--- src/rtl/multi_ball_renderer.sv ---
// N-ball VGA sprite engine: per-frame bounce update FSM plus a 1-clk pixel/sync pipeline.
// Optional shadow ring around each ball is enabled by defining SHADOW_EN.
module multi_ball_renderer #(
    parameter int          NUM_BALLS   = 4,
    parameter int          RADIUS      = 20,
    parameter int          H_ACTIVE    = 640,
    parameter int          V_ACTIVE    = 480,
    parameter logic [23:0] BALL_COLORS = 24'hE_3C_F_0C,
    parameter logic [5:0]  BG_COLOR    = 6'b00_00_10
) (
    input  logic       clk,
    input  logic       rst_n,
    input  logic [9:0] hpos,
    input  logic [9:0] vpos,
    input  logic       display_on,
    input  logic       hsync_in,
    input  logic       vsync_in,
    input  logic [2:0] speed,
    input  logic       pause,
    output logic [5:0] rgb,
    output logic       hsync_out,
    output logic       vsync_out,
    output logic       busy
);

    localparam int          IDX_W  = (NUM_BALLS > 1) ? $clog2(NUM_BALLS) : 1;
    localparam logic [22:0] HIT_R2 = 23'(RADIUS * RADIUS);
`ifdef SHADOW_EN
    localparam logic [22:0] SHD_R2       = 23'((RADIUS + 4) * (RADIUS + 4));
    localparam logic [5:0]  SHADOW_COLOR = 6'b01_01_01;
`endif

    typedef enum logic {IDLE, UPD} state_t;

    state_t                       state, next_state;
    logic [IDX_W-1:0]             idx;
    logic [2:0]                   spd;
    logic                         frame_start;
    logic                         start_upd;
    logic                         last_ball;
    logic [NUM_BALLS-1:0][10:0]   ball_x, ball_y;
    logic [NUM_BALLS-1:0]         dir_x, dir_y;
    logic [NUM_BALLS-1:0]         hit;
`ifdef SHADOW_EN
    logic [NUM_BALLS-1:0]         shd;
`endif
    logic [5:0]                   pix;
    logic [5:0]                   rgb_p1;
    logic                         hsync_p1, vsync_p1;

    // Moves one axis by spd and clamps against the edge, reflecting direction.
    // Returns {dir, pos}; dir 1 = increasing coordinate.
    function automatic logic [11:0] axis_step(input logic [10:0] pos, input logic dir,
                                              input logic [2:0] step, input int active);
        logic [10:0] hi, lo, stp, n;
        hi  = 11'(active - 1 - RADIUS);
        lo  = 11'(RADIUS);
        stp = {8'd0, step};
        if (dir) begin
            n = pos + stp;
            if (n >= hi) return {1'b0, hi};
            else         return {1'b1, n};
        end else begin
            if (pos <= lo + stp) return {1'b1, lo};
            else                 return {1'b0, pos - stp};
        end
    endfunction

    assign frame_start = (hpos == 10'd0) && (vpos == 10'(V_ACTIVE));
    assign start_upd   = (state == IDLE) && frame_start && !pause;
    assign last_ball   = (idx == IDX_W'(NUM_BALLS - 1));
    assign busy        = (state != IDLE);

    always_ff @(posedge clk) begin
        if (!rst_n) state <= IDLE;
        else        state <= next_state;
    end

    always_comb begin
        next_state = state;
        case (state)
            IDLE:    if (start_upd) next_state = UPD;
            UPD:     if (last_ball) next_state = IDLE;
            default: next_state = IDLE;
        endcase
    end

    always_ff @(posedge clk) begin
        if (!rst_n) begin
            idx <= '0;
            spd <= '0;
            for (int i = 0; i < NUM_BALLS; i++) begin
                ball_x[i] <= 11'(H_ACTIVE / 2 + i * (2 * RADIUS + 4));
                ball_y[i] <= 11'(V_ACTIVE / 2);
                dir_x[i]  <= ((i & 1) == 0);
                dir_y[i]  <= ((i & 2) == 0);
            end
        end else if (start_upd) begin
            spd <= speed;
            idx <= '0;
        end else if (state == UPD) begin
            if (!last_ball) idx <= idx + 1'b1;
            for (int i = 0; i < NUM_BALLS; i++) begin
                if (idx == IDX_W'(i)) begin
                    {dir_x[i], ball_x[i]} <= axis_step(ball_x[i], dir_x[i], spd, H_ACTIVE);
                    {dir_y[i], ball_y[i]} <= axis_step(ball_y[i], dir_y[i], spd, V_ACTIVE);
                end
            end
        end
    end

    // Distance test per ball; squares stay exact because |d| < 1024.
    for (genvar g = 0; g < NUM_BALLS; g++) begin : g_ball
        logic signed [10:0] dx, dy;
        logic [21:0]        dxe, dye, sqx, sqy;
        logic [22:0]        sum;
        assign dx  = $signed({1'b0, hpos}) - $signed(ball_x[g]);
        assign dy  = $signed({1'b0, vpos}) - $signed(ball_y[g]);
        assign dxe = {{11{dx[10]}}, dx};
        assign dye = {{11{dy[10]}}, dy};
        assign sqx = dxe * dxe;
        assign sqy = dye * dye;
        assign sum = {1'b0, sqx} + {1'b0, sqy};
        assign hit[g] = (sum <= HIT_R2);
`ifdef SHADOW_EN
        assign shd[g] = (sum <= SHD_R2);
`endif
    end

    always_comb begin
        pix = BG_COLOR;
`ifdef SHADOW_EN
        if (|shd) pix = SHADOW_COLOR;
`endif
        for (int i = NUM_BALLS - 1; i >= 0; i--) begin
            if (hit[i]) pix = BALL_COLORS[6*i +: 6];
        end
        if (!display_on) pix = 6'd0;
    end

    // Stage p1: registered pixel colour with syncs delayed to match
    always_ff @(posedge clk) begin
        if (!rst_n) begin
            rgb_p1   <= '0;
            hsync_p1 <= 1'b0;
            vsync_p1 <= 1'b0;
        end else begin
            rgb_p1   <= pix;
            hsync_p1 <= hsync_in;
            vsync_p1 <= vsync_in;
        end
    end

    assign rgb       = rgb_p1;
    assign hsync_out = hsync_p1;
    assign vsync_out = vsync_p1;

endmodule

--- config.mk ---
export PLATFORM = ihp-sg13g2
export DESIGN_NAME = multi_ball_renderer
export DESIGN_NICKNAME = d
export VERILOG_FILES = /design/src/rtl/multi_ball_renderer.sv
export SDC_FILE = /design/constraint.sdc
export NUM_CORES = 2
export LEC_CHECK = 0
export ABC_AREA = 1
export ABC_CLOCK_PERIOD_IN_PS = 7200
export BUFFER_PORTS_ARGS = -buffer_cell sg13g2_buf_4
export CORE_MARGIN = 22
export CORE_UTILIZATION = 35
export CTS_CLUSTER_SIZE = 6
export DETAILED_ROUTE_END_ITERATION = 10
export PLACE_DENSITY = 0.51
export SLEW_MARGIN = 5
export SYNTH_ARGS = -nofsm -noshare
export SYNTH_HDL_FRONTEND = slang
export SYNTH_SLANG_ARGS = --single-unit
--- constraint.sdc ---
create_clock -name clk -period 7.2 [get_ports clk]
set_clock_uncertainty 0.15 [all_clocks]
set_input_delay 0.72 -clock clk [delete_from_list [all_inputs] [get_ports clk]]
set_output_delay 0.72 -clock clk [all_outputs]
set_load 0.02 [all_outputs]
--- ihp-sg13g2_excerpts/config.mk ---
# Excerpt of ihp-sg13g2/config.mk
# A value set with ?= is a default, which the design's own settings replace.
export DONT_USE_CELLS += \
sg13g2_lgcp_1 \
sg13g2_sighold \
sg13g2_slgcp_1 \
sg13g2_dfrbp_2
export MIN_ROUTING_LAYER    ?= Metal2
export MAX_ROUTING_LAYER    ?= Metal5
--- ihp-sg13g2_excerpts/tech.lef ---
# Excerpt of ihp-sg13g2/lef/sg13g2_tech.lef
LAYER Metal1
  TYPE ROUTING ;
  DIRECTION HORIZONTAL ;
  PITCH 0.42 ;
  WIDTH 0.16 ;
END Metal1
LAYER Metal2
  TYPE ROUTING ;
  DIRECTION VERTICAL ;
  PITCH 0.48 ;
  WIDTH 0.20 ;
END Metal2
LAYER Metal3
  TYPE ROUTING ;
  DIRECTION HORIZONTAL ;
  PITCH 0.42 ;
  WIDTH 0.20 ;
END Metal3
LAYER Metal4
  TYPE ROUTING ;
  DIRECTION VERTICAL ;
  PITCH 0.48 ;
  WIDTH 0.20 ;
END Metal4
LAYER Metal5
  TYPE ROUTING ;
  DIRECTION HORIZONTAL ;
  PITCH 0.42 ;
  WIDTH 0.20 ;
END Metal5
# Excerpt of ihp-sg13g2/lef/sg13g2_stdcell.lef
SITE CoreSite
  CLASS CORE ;
  SIZE 0.48 BY 3.78 ;
END CoreSite
--- ihp-sg13g2_excerpts/setRC.tcl ---
# Excerpt of ihp-sg13g2/setRC.tcl
# Resistance in kohm and capacitance in pF, per um of wire. Final timing uses extracted values instead.
set_layer_rc -layer Metal2 -resistance 2.53519E-03 -capacitance 1.69121E-04
set_layer_rc -layer Metal3 -resistance 1.54329E-03 -capacitance 1.82832E-04
set_layer_rc -layer Metal4 -resistance 6.31424E-04 -capacitance 1.66454E-04
set_layer_rc -layer Metal5 -resistance 6.84051E-04 -capacitance 8.57431E-05
set_wire_rc -signal -resistance 2.07259E-03 -capacitance 1.73072E-04
set_wire_rc -clock -resistance 2.48603E-03 -capacitance 1.44812E-04
--- ihp-sg13g2_excerpts/cells.lib ---
/* Excerpt of the cell library that the flow read, with its values unchanged. Cells: for some kinds
   of gate, the type with the most instances after synthesis. It also covers part of the worst setup
   path after synthesis. Some of that path's arcs have their delay table, with only the index points
   near the path's slews and loads. Where several tables fit an arc's edges, the slowest sets its
   delay; tables that set no delay on this path are left out. Other cells, attributes and tables are
   omitted. */
/* ihp-sg13g2/lib/sg13g2_stdcell_typ_1p20V_25C.lib */
library (sg13g2_stdcell_typ_1p20V_25C) {
  delay_model : table_lookup;
  capacitive_load_unit (1,pf);
  leakage_power_unit : "1pW";
  time_unit : "1ns";
  voltage_unit : "1V";
  input_threshold_pct_fall : 50;
  input_threshold_pct_rise : 50;
  nom_temperature : 25;
  nom_voltage : 1.2;
  output_threshold_pct_fall : 50;
  output_threshold_pct_rise : 50;
  slew_lower_threshold_pct_fall : 20;
  slew_lower_threshold_pct_rise : 20;
  slew_upper_threshold_pct_fall : 80;
  slew_upper_threshold_pct_rise : 80;
  operating_conditions (sg13g2_stdcell_typ_1p20V_25C) {
    process : 1;
    temperature : 25;
    voltage : 1.2;
  }
  lu_table_template (TIMING_DELAY_7x7ds1) {
    variable_1 : input_net_transition;
    variable_2 : total_output_net_capacitance;
  }
  cell (sg13g2_a21o_1) {
    area : 12.7008;
    pin (X) {
      direction : "output";
      function : "((A1*A2)+B1)";
      timing () {
        related_pin : "A1";
        timing_sense : positive_unate;
        timing_type : combinational;
        when : "!B1";
        cell_rise (TIMING_DELAY_7x7ds1) {
          index_1 ("0.0186, 0.0966");
          index_2 ("0.001, 0.0234, 0.039");
          values ( \
            "0.0807687, 0.15146, 0.195473", \
            "0.116643, 0.187459, 0.231451" \
          );
        }
      }
    }
    pin (A1) {
      direction : "input";
      capacitance : 0.00271758;
      rise_capacitance : 0.00270998;
      fall_capacitance : 0.00272519;
    }
    pin (A2) {
      direction : "input";
      capacitance : 0.00280734;
      rise_capacitance : 0.00285139;
      fall_capacitance : 0.00276328;
    }
    pin (B1) {
      direction : "input";
      capacitance : 0.00263163;
      rise_capacitance : 0.00269596;
      fall_capacitance : 0.00256731;
    }
  }
  cell (sg13g2_buf_2) {
    area : 9.072;
    pin (X) {
      direction : "output";
      function : "A";
      timing () {
        related_pin : "A";
        timing_sense : positive_unate;
        timing_type : combinational;
        cell_rise (TIMING_DELAY_7x7ds1) {
          index_1 ("0.0186, 0.0966, 0.174");
          index_2 ("0.001, 0.0468");
          values ( \
            "0.0560683, 0.126202", \
            "0.0935084, 0.164723", \
            "0.117733, 0.190429" \
          );
        }
      }
    }
    pin (A) {
      direction : "input";
      capacitance : 0.00261926;
      rise_capacitance : 0.002663;
      fall_capacitance : 0.00257552;
    }
  }
  cell (sg13g2_inv_1) {
    area : 5.4432;
    cell_leakage_power : 63.0032;
    pin (Y) {
      direction : "output";
      function : "!(A)";
    }
    pin (A) {
      direction : "input";
      capacitance : 0.00286745;
      rise_capacitance : 0.0029192;
      fall_capacitance : 0.00281571;
    }
  }
  cell (sg13g2_nand2_1) {
    area : 7.2576;
    cell_leakage_power : 81.2456;
    pin (Y) {
      direction : "output";
      function : "!(A*B)";
    }
    pin (A) {
      direction : "input";
      capacitance : 0.00288593;
      rise_capacitance : 0.00292764;
      fall_capacitance : 0.00284422;
    }
    pin (B) {
      direction : "input";
      capacitance : 0.00297812;
      rise_capacitance : 0.00309603;
      fall_capacitance : 0.0028602;
    }
  }
  cell (sg13g2_nand2_2) {
    area : 10.8864;
    pin (Y) {
      direction : "output";
      function : "!(A*B)";
      timing () {
        related_pin : "B";
        timing_sense : negative_unate;
        timing_type : combinational;
        cell_fall (TIMING_DELAY_7x7ds1) {
          index_1 ("0.0186, 0.0966, 0.174");
          index_2 ("0.001, 0.0468");
          values ( \
            "0.0335398, 0.133185", \
            "0.0573555, 0.170153", \
            "0.0707263, 0.201703" \
          );
        }
      }
    }
    pin (A) {
      direction : "input";
      capacitance : 0.00559162;
      rise_capacitance : 0.00568422;
      fall_capacitance : 0.00549903;
    }
    pin (B) {
      direction : "input";
      capacitance : 0.00571313;
      rise_capacitance : 0.00595231;
      fall_capacitance : 0.00547395;
    }
  }
  cell (sg13g2_nor2_1) {
    area : 7.2576;
    cell_leakage_power : 82.9235;
    pin (Y) {
      direction : "output";
      function : "!(A+B)";
    }
    pin (A) {
      direction : "input";
      capacitance : 0.00304068;
      rise_capacitance : 0.00301218;
      fall_capacitance : 0.00306918;
    }
    pin (B) {
      direction : "input";
      capacitance : 0.00291906;
      rise_capacitance : 0.00299277;
      fall_capacitance : 0.00284534;
    }
  }
  cell (sg13g2_nor2b_2) {
    area : 12.7008;
    pin (Y) {
      direction : "output";
      function : "!(A+!B_N)";
      timing () {
        related_pin : "A";
        timing_sense : negative_unate;
        timing_type : combinational;
        cell_fall (TIMING_DELAY_7x7ds1) {
          index_1 ("0.0186, 0.0966");
          index_2 ("0.001, 0.0468, 0.078");
          values ( \
            "0.0200522, 0.0762119, 0.112291", \
            "0.0392955, 0.122412, 0.161426" \
          );
        }
      }
    }
    pin (A) {
      direction : "input";
      capacitance : 0.00567165;
      rise_capacitance : 0.00582798;
      fall_capacitance : 0.00551533;
    }
    pin (B_N) {
      direction : "input";
      capacitance : 0.00268047;
      rise_capacitance : 0.00272502;
      fall_capacitance : 0.00263592;
    }
  }
}
== Word level (Yosys, flattened, before mapping) ==
Cells that the tools add are included.
Word-level totals
  logic and storage cells: 137
  register bits: 110
  output and inout port bits: 9
  input bits: 29
Operators by class
  reductions and logical operators: 15
  multiplexer cells: 31
  add/subtract/negate cells: 30
  magnitude comparators: 20
  $mul: 8
  bitwise operators: 5
  equal/unequal tests: 4
Operators with widths (count)
  $mux 12: 24
  $mul 11x11->22: 8
  $add 22x22->23: 4
  $le 23x9->1 const B: 4
  $add 11x3->11: 8
  $sub 11x11->11: 8
  $sub 11x3->11: 8
  $le 11x11->1: 7
  $ge 11x10->1 const B: 4
  $ge 11x9->1 const B: 4
  $mux 6: 3
  $reduce_and 3->1: 4
  $le 11x6->1: 1
  $eq 10x9->1 const B: 1
  $logic_not 10->1: 1
  $add 5x3->6 const A: 1
  $not 1->1: 5
  $reduce_or 5->1: 1
  $eq 2x2->1 const B: 2
  $mux 4: 1
  $reduce_and 2->1: 2
  $logic_and 1x1->1: 3
  $reduce_or 3->1: 1
  $add 2x1->2 const B: 1
  other kinds (6): 7

== Longest topological paths before layout ==
  depth after elaboration: 8
  mapped depth: 65

== Worst setup path before layout ==
OpenSTA, ideal clock, no wires.
  path kind: input-to-reg
  start point: input vpos[0]
  end point: register rgb_p1[3], in the netlist rgb[3]
  stages: 50
  arrival time: 4.498 ns
  setup slack: 2.434 ns
  setup time: 0.118 ns
  path through: buf_8 nor2_2 o21ai_1 nand2_2 nand2_2 nand3_1 buf_4 nand3_1 buf_2 nand3_1 nand2_2 a21o_1 nand2_1 buf_8 inv_8 nand2_2 buf_8 xnor2_1 [... 14 more ...] nand2_2 xnor2_1 nor2_2 nor2_2 nand2_2 nand2_2 nand3_1 nand2_2 nand3_1 nand2_2 nand3_1 nand2_2 nand3_1 nor2b_2 nor2_2 nand2_2 nor2b_2 nor2b_2
On the way
  word-level cells in the longest chain between the ends: 8
  elaborated cells on any way between the ends: 20
Ends and longest elaborated chain
  start: declaration: RTL line 14  | input logic [9:0] vpos,
  $sub 11x11->11: RTL line 118  | assign dy = $signed({1'b0, vpos}) - $signed(ball_y[g]);
  $mul 11x11->22: RTL line 122  | assign sqy = dye * dye;
  $add 22x22->23: RTL line 123  | assign sum = {1'b0, sqx} + {1'b0, sqy};
  $le 23x9->1: RTL line 124  | assign hit[g] = (sum <= HIT_R2);
  $mux 6 (3 in series): RTL line 136  | if (hit[i]) pix = BALL_COLORS[6*i +: 6];
  $mux 4 *: RTL line 136
  end signal: assignment: RTL line 148  | rgb_p1 <= pix;
  end: declaration: RTL line 48  | logic [5:0] rgb_p1;
Mark *: on every way between the ends. The rest lies on a longest branch, timed or not.
A chain may end at the register's enable or synchronous reset.

== Worst setup path after layout ==
  start point: input hpos[0]
  end point: register rgb_p1[3], in the netlist rgb[3]
On the way
  word-level cells in the longest chain between the ends: 8
  elaborated cells on any way between the ends: 20
Ends and longest elaborated chain
  start: declaration: RTL line 13  | input logic [9:0] hpos,
  $sub 11x11->11: RTL line 117  | assign dx = $signed({1'b0, hpos}) - $signed(ball_x[g]);
  $mul 11x11->22: RTL line 121  | assign sqx = dxe * dxe;
  $add 22x22->23: RTL line 123
  $le 23x9->1: RTL line 124
  $mux 6 (3 in series): RTL line 136
  $mux 4 *: RTL line 136
Marks and branches as above.

== Cells and area after synthesis, for the excerpt's cell types ==
Cells by type
  nand2_1: count 1863, area of all instances 13520.9 um^2
  inv_1: count 1171, area of all instances 6374.0 um^2
  nor2_1: count 1117, area of all instances 8106.7 um^2
  nand2_2: count 534, area of all instances 5813.3 um^2
  buf_2: count 203, area of all instances 1841.6 um^2
  a21o_1: count 40, area of all instances 508.0 um^2
  nor2b_2: count 8, area of all instances 101.6 um^2
  other types (34): count 5036, area of all instances 60874.5 um^2
  total: count 9972, area of all instances 97140.7 um^2

== Worst setup path after synthesis, arc by arc ==
OpenSTA, ideal clock, no wires.
Start of the path
  path kind: input-to-reg
  arrival at the input port: 0.7200 ns
Arcs
  buf_8: pins A->X, edge in and out rise->rise, input transition 0.0000 ns, load 0.0287 pF, arc delay 0.0576 ns, output arrival 0.7776 ns
  nor2_2: pins A->Y, edge in and out rise->fall, input transition 0.0269 ns, load 0.0120 pF, arc delay 0.0405 ns, output arrival 0.8182 ns
  o21ai_1: pins A1->Y, edge in and out fall->rise, input transition 0.0308 ns, load 0.0143 pF, arc delay 0.1649 ns, output arrival 0.9831 ns
  nand2_2: pins A->Y, edge in and out rise->fall, input transition 0.1754 ns, load 0.0055 pF, arc delay 0.0749 ns, output arrival 1.0580 ns
  nand2_2: pins A->Y, edge in and out fall->rise, input transition 0.0550 ns, load 0.0058 pF, arc delay 0.0373 ns, output arrival 1.0953 ns
  nand3_1: pins A->Y, edge in and out rise->fall, input transition 0.0292 ns, load 0.0036 pF, arc delay 0.0630 ns, output arrival 1.1584 ns
  buf_4: pins A->X, edge in and out fall->fall, input transition 0.0558 ns, load 0.0086 pF, arc delay 0.0856 ns, output arrival 1.2439 ns
  nand3_1: pins A->Y, edge in and out fall->rise, input transition 0.0232 ns, load 0.0027 pF, arc delay 0.0318 ns, output arrival 1.2758 ns
  buf_2: pins A->X, edge in and out rise->rise, input transition 0.0332 ns, load 0.0088 pF, arc delay 0.0750 ns, output arrival 1.3507 ns
  nand3_1: pins A->Y, edge in and out rise->fall, input transition 0.0306 ns, load 0.0080 pF, arc delay 0.0909 ns, output arrival 1.4416 ns
  nand2_2: pins A->Y, edge in and out fall->rise, input transition 0.0917 ns, load 0.0085 pF, arc delay 0.0524 ns, output arrival 1.4941 ns
  a21o_1: pins A1->X, edge in and out rise->rise, input transition 0.0415 ns, load 0.0029 pF, arc delay 0.0974 ns, output arrival 1.5914 ns
  [... 26 more ...]
  nand3_1: pins A->Y, edge in and out rise->fall, input transition 0.0316 ns, load 0.0084 pF, arc delay 0.0936 ns, output arrival 3.7956 ns
  nand2_2: pins A->Y, edge in and out fall->rise, input transition 0.0978 ns, load 0.0029 pF, arc delay 0.0429 ns, output arrival 3.8385 ns
  nand3_1: pins A->Y, edge in and out rise->fall, input transition 0.0325 ns, load 0.0084 pF, arc delay 0.0939 ns, output arrival 3.9325 ns
  nand2_2: pins A->Y, edge in and out fall->rise, input transition 0.0939 ns, load 0.0059 pF, arc delay 0.0479 ns, output arrival 3.9804 ns
  nand3_1: pins A->Y, edge in and out rise->fall, input transition 0.0372 ns, load 0.0084 pF, arc delay 0.0957 ns, output arrival 4.0760 ns
  nand2_2: pins A->Y, edge in and out fall->rise, input transition 0.0946 ns, load 0.0029 pF, arc delay 0.0422 ns, output arrival 4.1183 ns
  nand3_1: pins A->Y, edge in and out rise->fall, input transition 0.0319 ns, load 0.0026 pF, arc delay 0.0584 ns, output arrival 4.1767 ns
  nor2b_2: pins B_N->Y, edge in and out fall->fall, input transition 0.0492 ns, load 0.0055 pF, arc delay 0.0903 ns, output arrival 4.2670 ns
  nor2_2: pins B->Y, edge in and out fall->rise, input transition 0.0272 ns, load 0.0180 pF, arc delay 0.0862 ns, output arrival 4.3532 ns
  nand2_2: pins B->Y, edge in and out rise->fall, input transition 0.0920 ns, load 0.0055 pF, arc delay 0.0670 ns, output arrival 4.4202 ns
  nor2b_2: pins A->Y, edge in and out fall->rise, input transition 0.0366 ns, load 0.0058 pF, arc delay 0.0502 ns, output arrival 4.4704 ns
  nor2b_2: pins A->Y, edge in and out rise->fall, input transition 0.0452 ns, load 0.0014 pF, arc delay 0.0272 ns, output arrival 4.4976 ns
At the end point
  arrival time: 4.4976 ns
  required time: 6.9320 ns
  setup slack: 2.4344 ns

==> impl_table.tex <==
\begin{tabular}{lr}
\hline
Metric & Value \\
\hline
\multicolumn{2}{l}{\textbf{Route}} \\
Post-Route WL & 202 mm \\
Number of DRC markers after the initial detailed-route iteration & 2463 \\
Total number of vias & 55400 \\
Antenna Nets Post-Route & 0 \\
Routed wire per std cell & 20.9 um \\
Sum of Metal4 wire segment lengths after detailed routing & 6.20 mm \\
Number of iterations in the first detailed-routing pass & 5 \\
Number of design rule violations left after detail routing & 0 \\
Total length of routed Metal3 wires & 89.9 mm \\
Metal2 Routed Length & 106 mm \\
Per-cell via count in the routed design & 5.73 \\
Highest metal used & Metal5 \\
\multicolumn{2}{l}{\textbf{GRT}} \\
GRT Total Usage & 0.0782 \\
Global-route wire length before repair & 322 mm \\
Residual overflow from global routing & 0 \\
Via count of the first global-routing pass & 54300 \\
Initial antenna violation count & 0 \\
Largest net degree at the start of global routing & 17 \\
\multicolumn{2}{l}{\textbf{Yosys}} \\
Distinct cell type count after synthesis & 41 \\
Post-synthesis sequential area ratio & 0.0545 \\
Post-synth top area share & 0.139 \\
Mean area per synthesized cell & 9.74 um2 \\
Yosys reg bits & 108 \\
Instance count of the mapped netlist & 9972 \\
Number of synthesis warnings & 1 \\
Cells taking the most area after synthesis & sg13g2\_nand2\_1 14\%, sg13g2\_xnor2\_1 13\%, sg13g2\_nand3\_1 9.2\%, sg13g2\_nor2\_1 8.3\%, sg13g2\_inv\_1 6.6\% \\
Syn Std Cell Area & 97100 um2 \\
Cell type with the highest aggregate area in the netlist & sg13g2\_nand2\_1 \\
\multicolumn{2}{l}{\textbf{Outcome}} \\
Failing checks & max-fanout violations \\
Outcome & finished, violations left \\
\multicolumn{2}{l}{\textbf{Clocking}} \\
Clock buffer depth & 2 \\
CTS tree & built \\
Number of levels in the clock H-tree & 4 \\
Count of instances resized after the clock tree is built & 0 \\
Post-CTS setup buffers & 0 \\
Reg clk slew, reported paths & 0.03 ns \\
Sink Count & 108 \\
Count of hold-fix buffers inserted at cts & 0 \\
Root buffer cell & sg13g2\_buf\_16 \\
Clock insertion delay at the later pin of the skew report & 0.24 ns \\
Number of buffers added by the clock tree synthesis step & 17 \\
\multicolumn{2}{l}{\textbf{Placement}} \\
Last weighted congestion value of the routability-driven placer & 0.481 \\
Buffers on Ports & 36 \\
HPWL reported at the end of detailed placement & 177 mm \\
\multicolumn{2}{l}{\textbf{Min path}} \\
Hold/Removal Path Class & register to register \\
\multicolumn{2}{l}{\textbf{Timing}} \\
Final setup violation count & 0 \\
Hold slack final & 0.182 ns \\
Number of max-fanout violations in the final report & 1 \\
Post-route minimum period & 5.92 ns \\
Max Clock Freq & 0.169 GHz \\
Accumulated negative setup slack & 0 ns \\
Slew at the pin closest to its max-slew limit & 0.772 ns \\
Slew Viols, Final & 0 \\
Tightest slew margin relative to the limit & 0.692 \\
Final Cycle Share & 0.822 \\
Final hold violation count & 0 \\
RSZ-0062 raised after global routing & false \\
\multicolumn{2}{l}{\textbf{Finish}} \\
Highest-count cells in the layout ignoring fill and taps & 1863 x sg13g2\_nand2\_1, 1175 x sg13g2\_inv\_1, 1117 x sg13g2\_nor2\_1 \\
Post-layout utilization of the core & 0.332 \\
Diode count & 0 \\
Area of the multi-input gates & 75600 um2 \\
Most common cell after layout, fill and taps aside & sg13g2\_nand2\_1 \\
Area grow syn2layout & -5.39\% \\
\# fillers & 19700 \\
Final-stage net count & 9689 \\
Share of post-route cells with drive strength above 1 & 0.107 \\
Footprint of the flip-flops and latches & 5290 um2 \\
\multicolumn{2}{l}{\textbf{Floorplanning}} \\
Horiz. Die Dim & 571 um \\
Number of I/O pins & 38 \\
Well tap count & 0 \\
Initial standard-cell utilization of the core & 0.351 \\
Placeable Area & 277000 um2 \\
Total Die Area & 326000 um2 \\
Height of the die & 571 um \\
Cell Rows & 139 \\
\multicolumn{2}{l}{\textbf{Worst setup path}} \\
Endpoint class of the critical path & register \\
Worst endpoint required time & 7.16 ns \\
Maximum single-stage delay on the critical path & 0.39 ns \\
Setup crit start kind & input pin \\
Worst path arrival time & 5.88 ns \\
Worst path most repeated cell & sg13g2\_nand2\_1 \\
Crit Path Class & input pin to register \\
Largest driver fanout on the critical path & 8 \\
Standard cell with the maximum stage delay on the critical path & sg13g2\_nand3\_1 \\
\multicolumn{2}{l}{\textbf{Flow run}} \\
Total of max-cap violations & 0 \\
\hline
\end{tabular}
[through the flow]
| step | worst slack, ns | instance area [um2] | instances |
|---|---|---|---|
| 4_1_cts | 1.23 | 91900 | 9662 |
| 6_report | 1.28 | 91900 | 9662 |
| 3_3_place_gp | 1.05 | 91100 | 9641 |
| 2_1_floorplan | 2.43 | 97900 | 10100 |
| 3_5_place_dp | 0.962 | 91100 | 9641 |
| 5_1_grt | 0.639 | 91900 | 9662 |
[sequential cells by signal, indices dropped and copies added, names as in the netlist]
| register | flops |
|---|---|
| ball_x | 44 |
| ball_y | 44 |
| dir_x | 4 |
| dir_y | 4 |
| rgb | 4 |
| spd | 3 |
| idx | 2 |
| busy | 1 |
| hsync_out | 1 |
| vsync_out | 1 |
[final timing paths]
| kind | from | end | slack [ns] | cells after the start |
|---|---|---|---|---|
| hold reg to reg | ball_y[43] | ball_y[43] | 0.18 | 1 |
| hold / removal | ball_y[43] | ball_y[43] | 0.18 | 1 |
| setup / recovery | hpos[0] | rgb[3] | 1.28 | 45 |
| setup reg to reg | ball_y[11] | rgb[3] | 1.63 | 44 |
[worst max-delay path: cells and delay by family]
kind                      cells  cell delay [ns]
and+or+nand+nor              27             2.85
xor gates and xnor gates      7             1.24
buffers and inverters         8             0.73
AOI/OAI and AO/OA             3             0.31
[routing by layer]
metal   vias to the layer above  track usage
Metal1                    30100            -
Metal3                     1025        0.130
Metal5                        -            0
Metal4                       14      0.00161
Metal2                    24300        0.186
[cell usage after synthesis (all sizes together)]
| cell | instances |
|---|---|
| nor2 | 1291 |
| o21ai | 331 |
| a21oi | 772 |
| or2 | 38 |
| nor3 | 67 |
| and2 | 92 |
| and3 | 3 |
| a221oi | 21 |
| nand3b | 50 |
| nor4 | 17 |
| xor2 | 340 |
| nand4 | 18 |
| nand2 | 2397 |
| dfrbpq | 108 |
| a22oi | 59 |
| tiehi | 1 |
| a21o | 40 |
| buf | 637 |
| nand3 | 981 |
| nor2b | 214 |
| xnor2 | 894 |
| and4 | 1 |
| mux2 | 1 |
| inv | 1318 |
| tielo | 1 |
| nand2b | 280 |
[final cells by class]
type,instances,share of cell area
Multi-Input combinational cell,7907,0.823
Clock inverter,4,0.000237
Timing Repair Buffer,199,0.0186
Tie cell,109,0.00861
Sequential cell,108,0.0576
Clock buffer,17,0.00839
Inverter,1318,0.0836
[cell families (layout without fill, tap and decap cells)]
group	count (synthesis)	in the layout	share of synthesized area
buffers and inverters	1955	1538	0.167
other	2	109	0.000149
AND/OR/NAND/NOR	5449	5449	0.471
AO/OA/AOI/OAI	1223	1223	0.123
flip-flops	108	108	0.0545
XOR/XNOR	1234	1234	0.184
multiplexers	1	1	0.000187
Power is left out: the tool's default activity adds up to more than one toggle a clock period on the data nets, which glitch-free logic cannot reach.
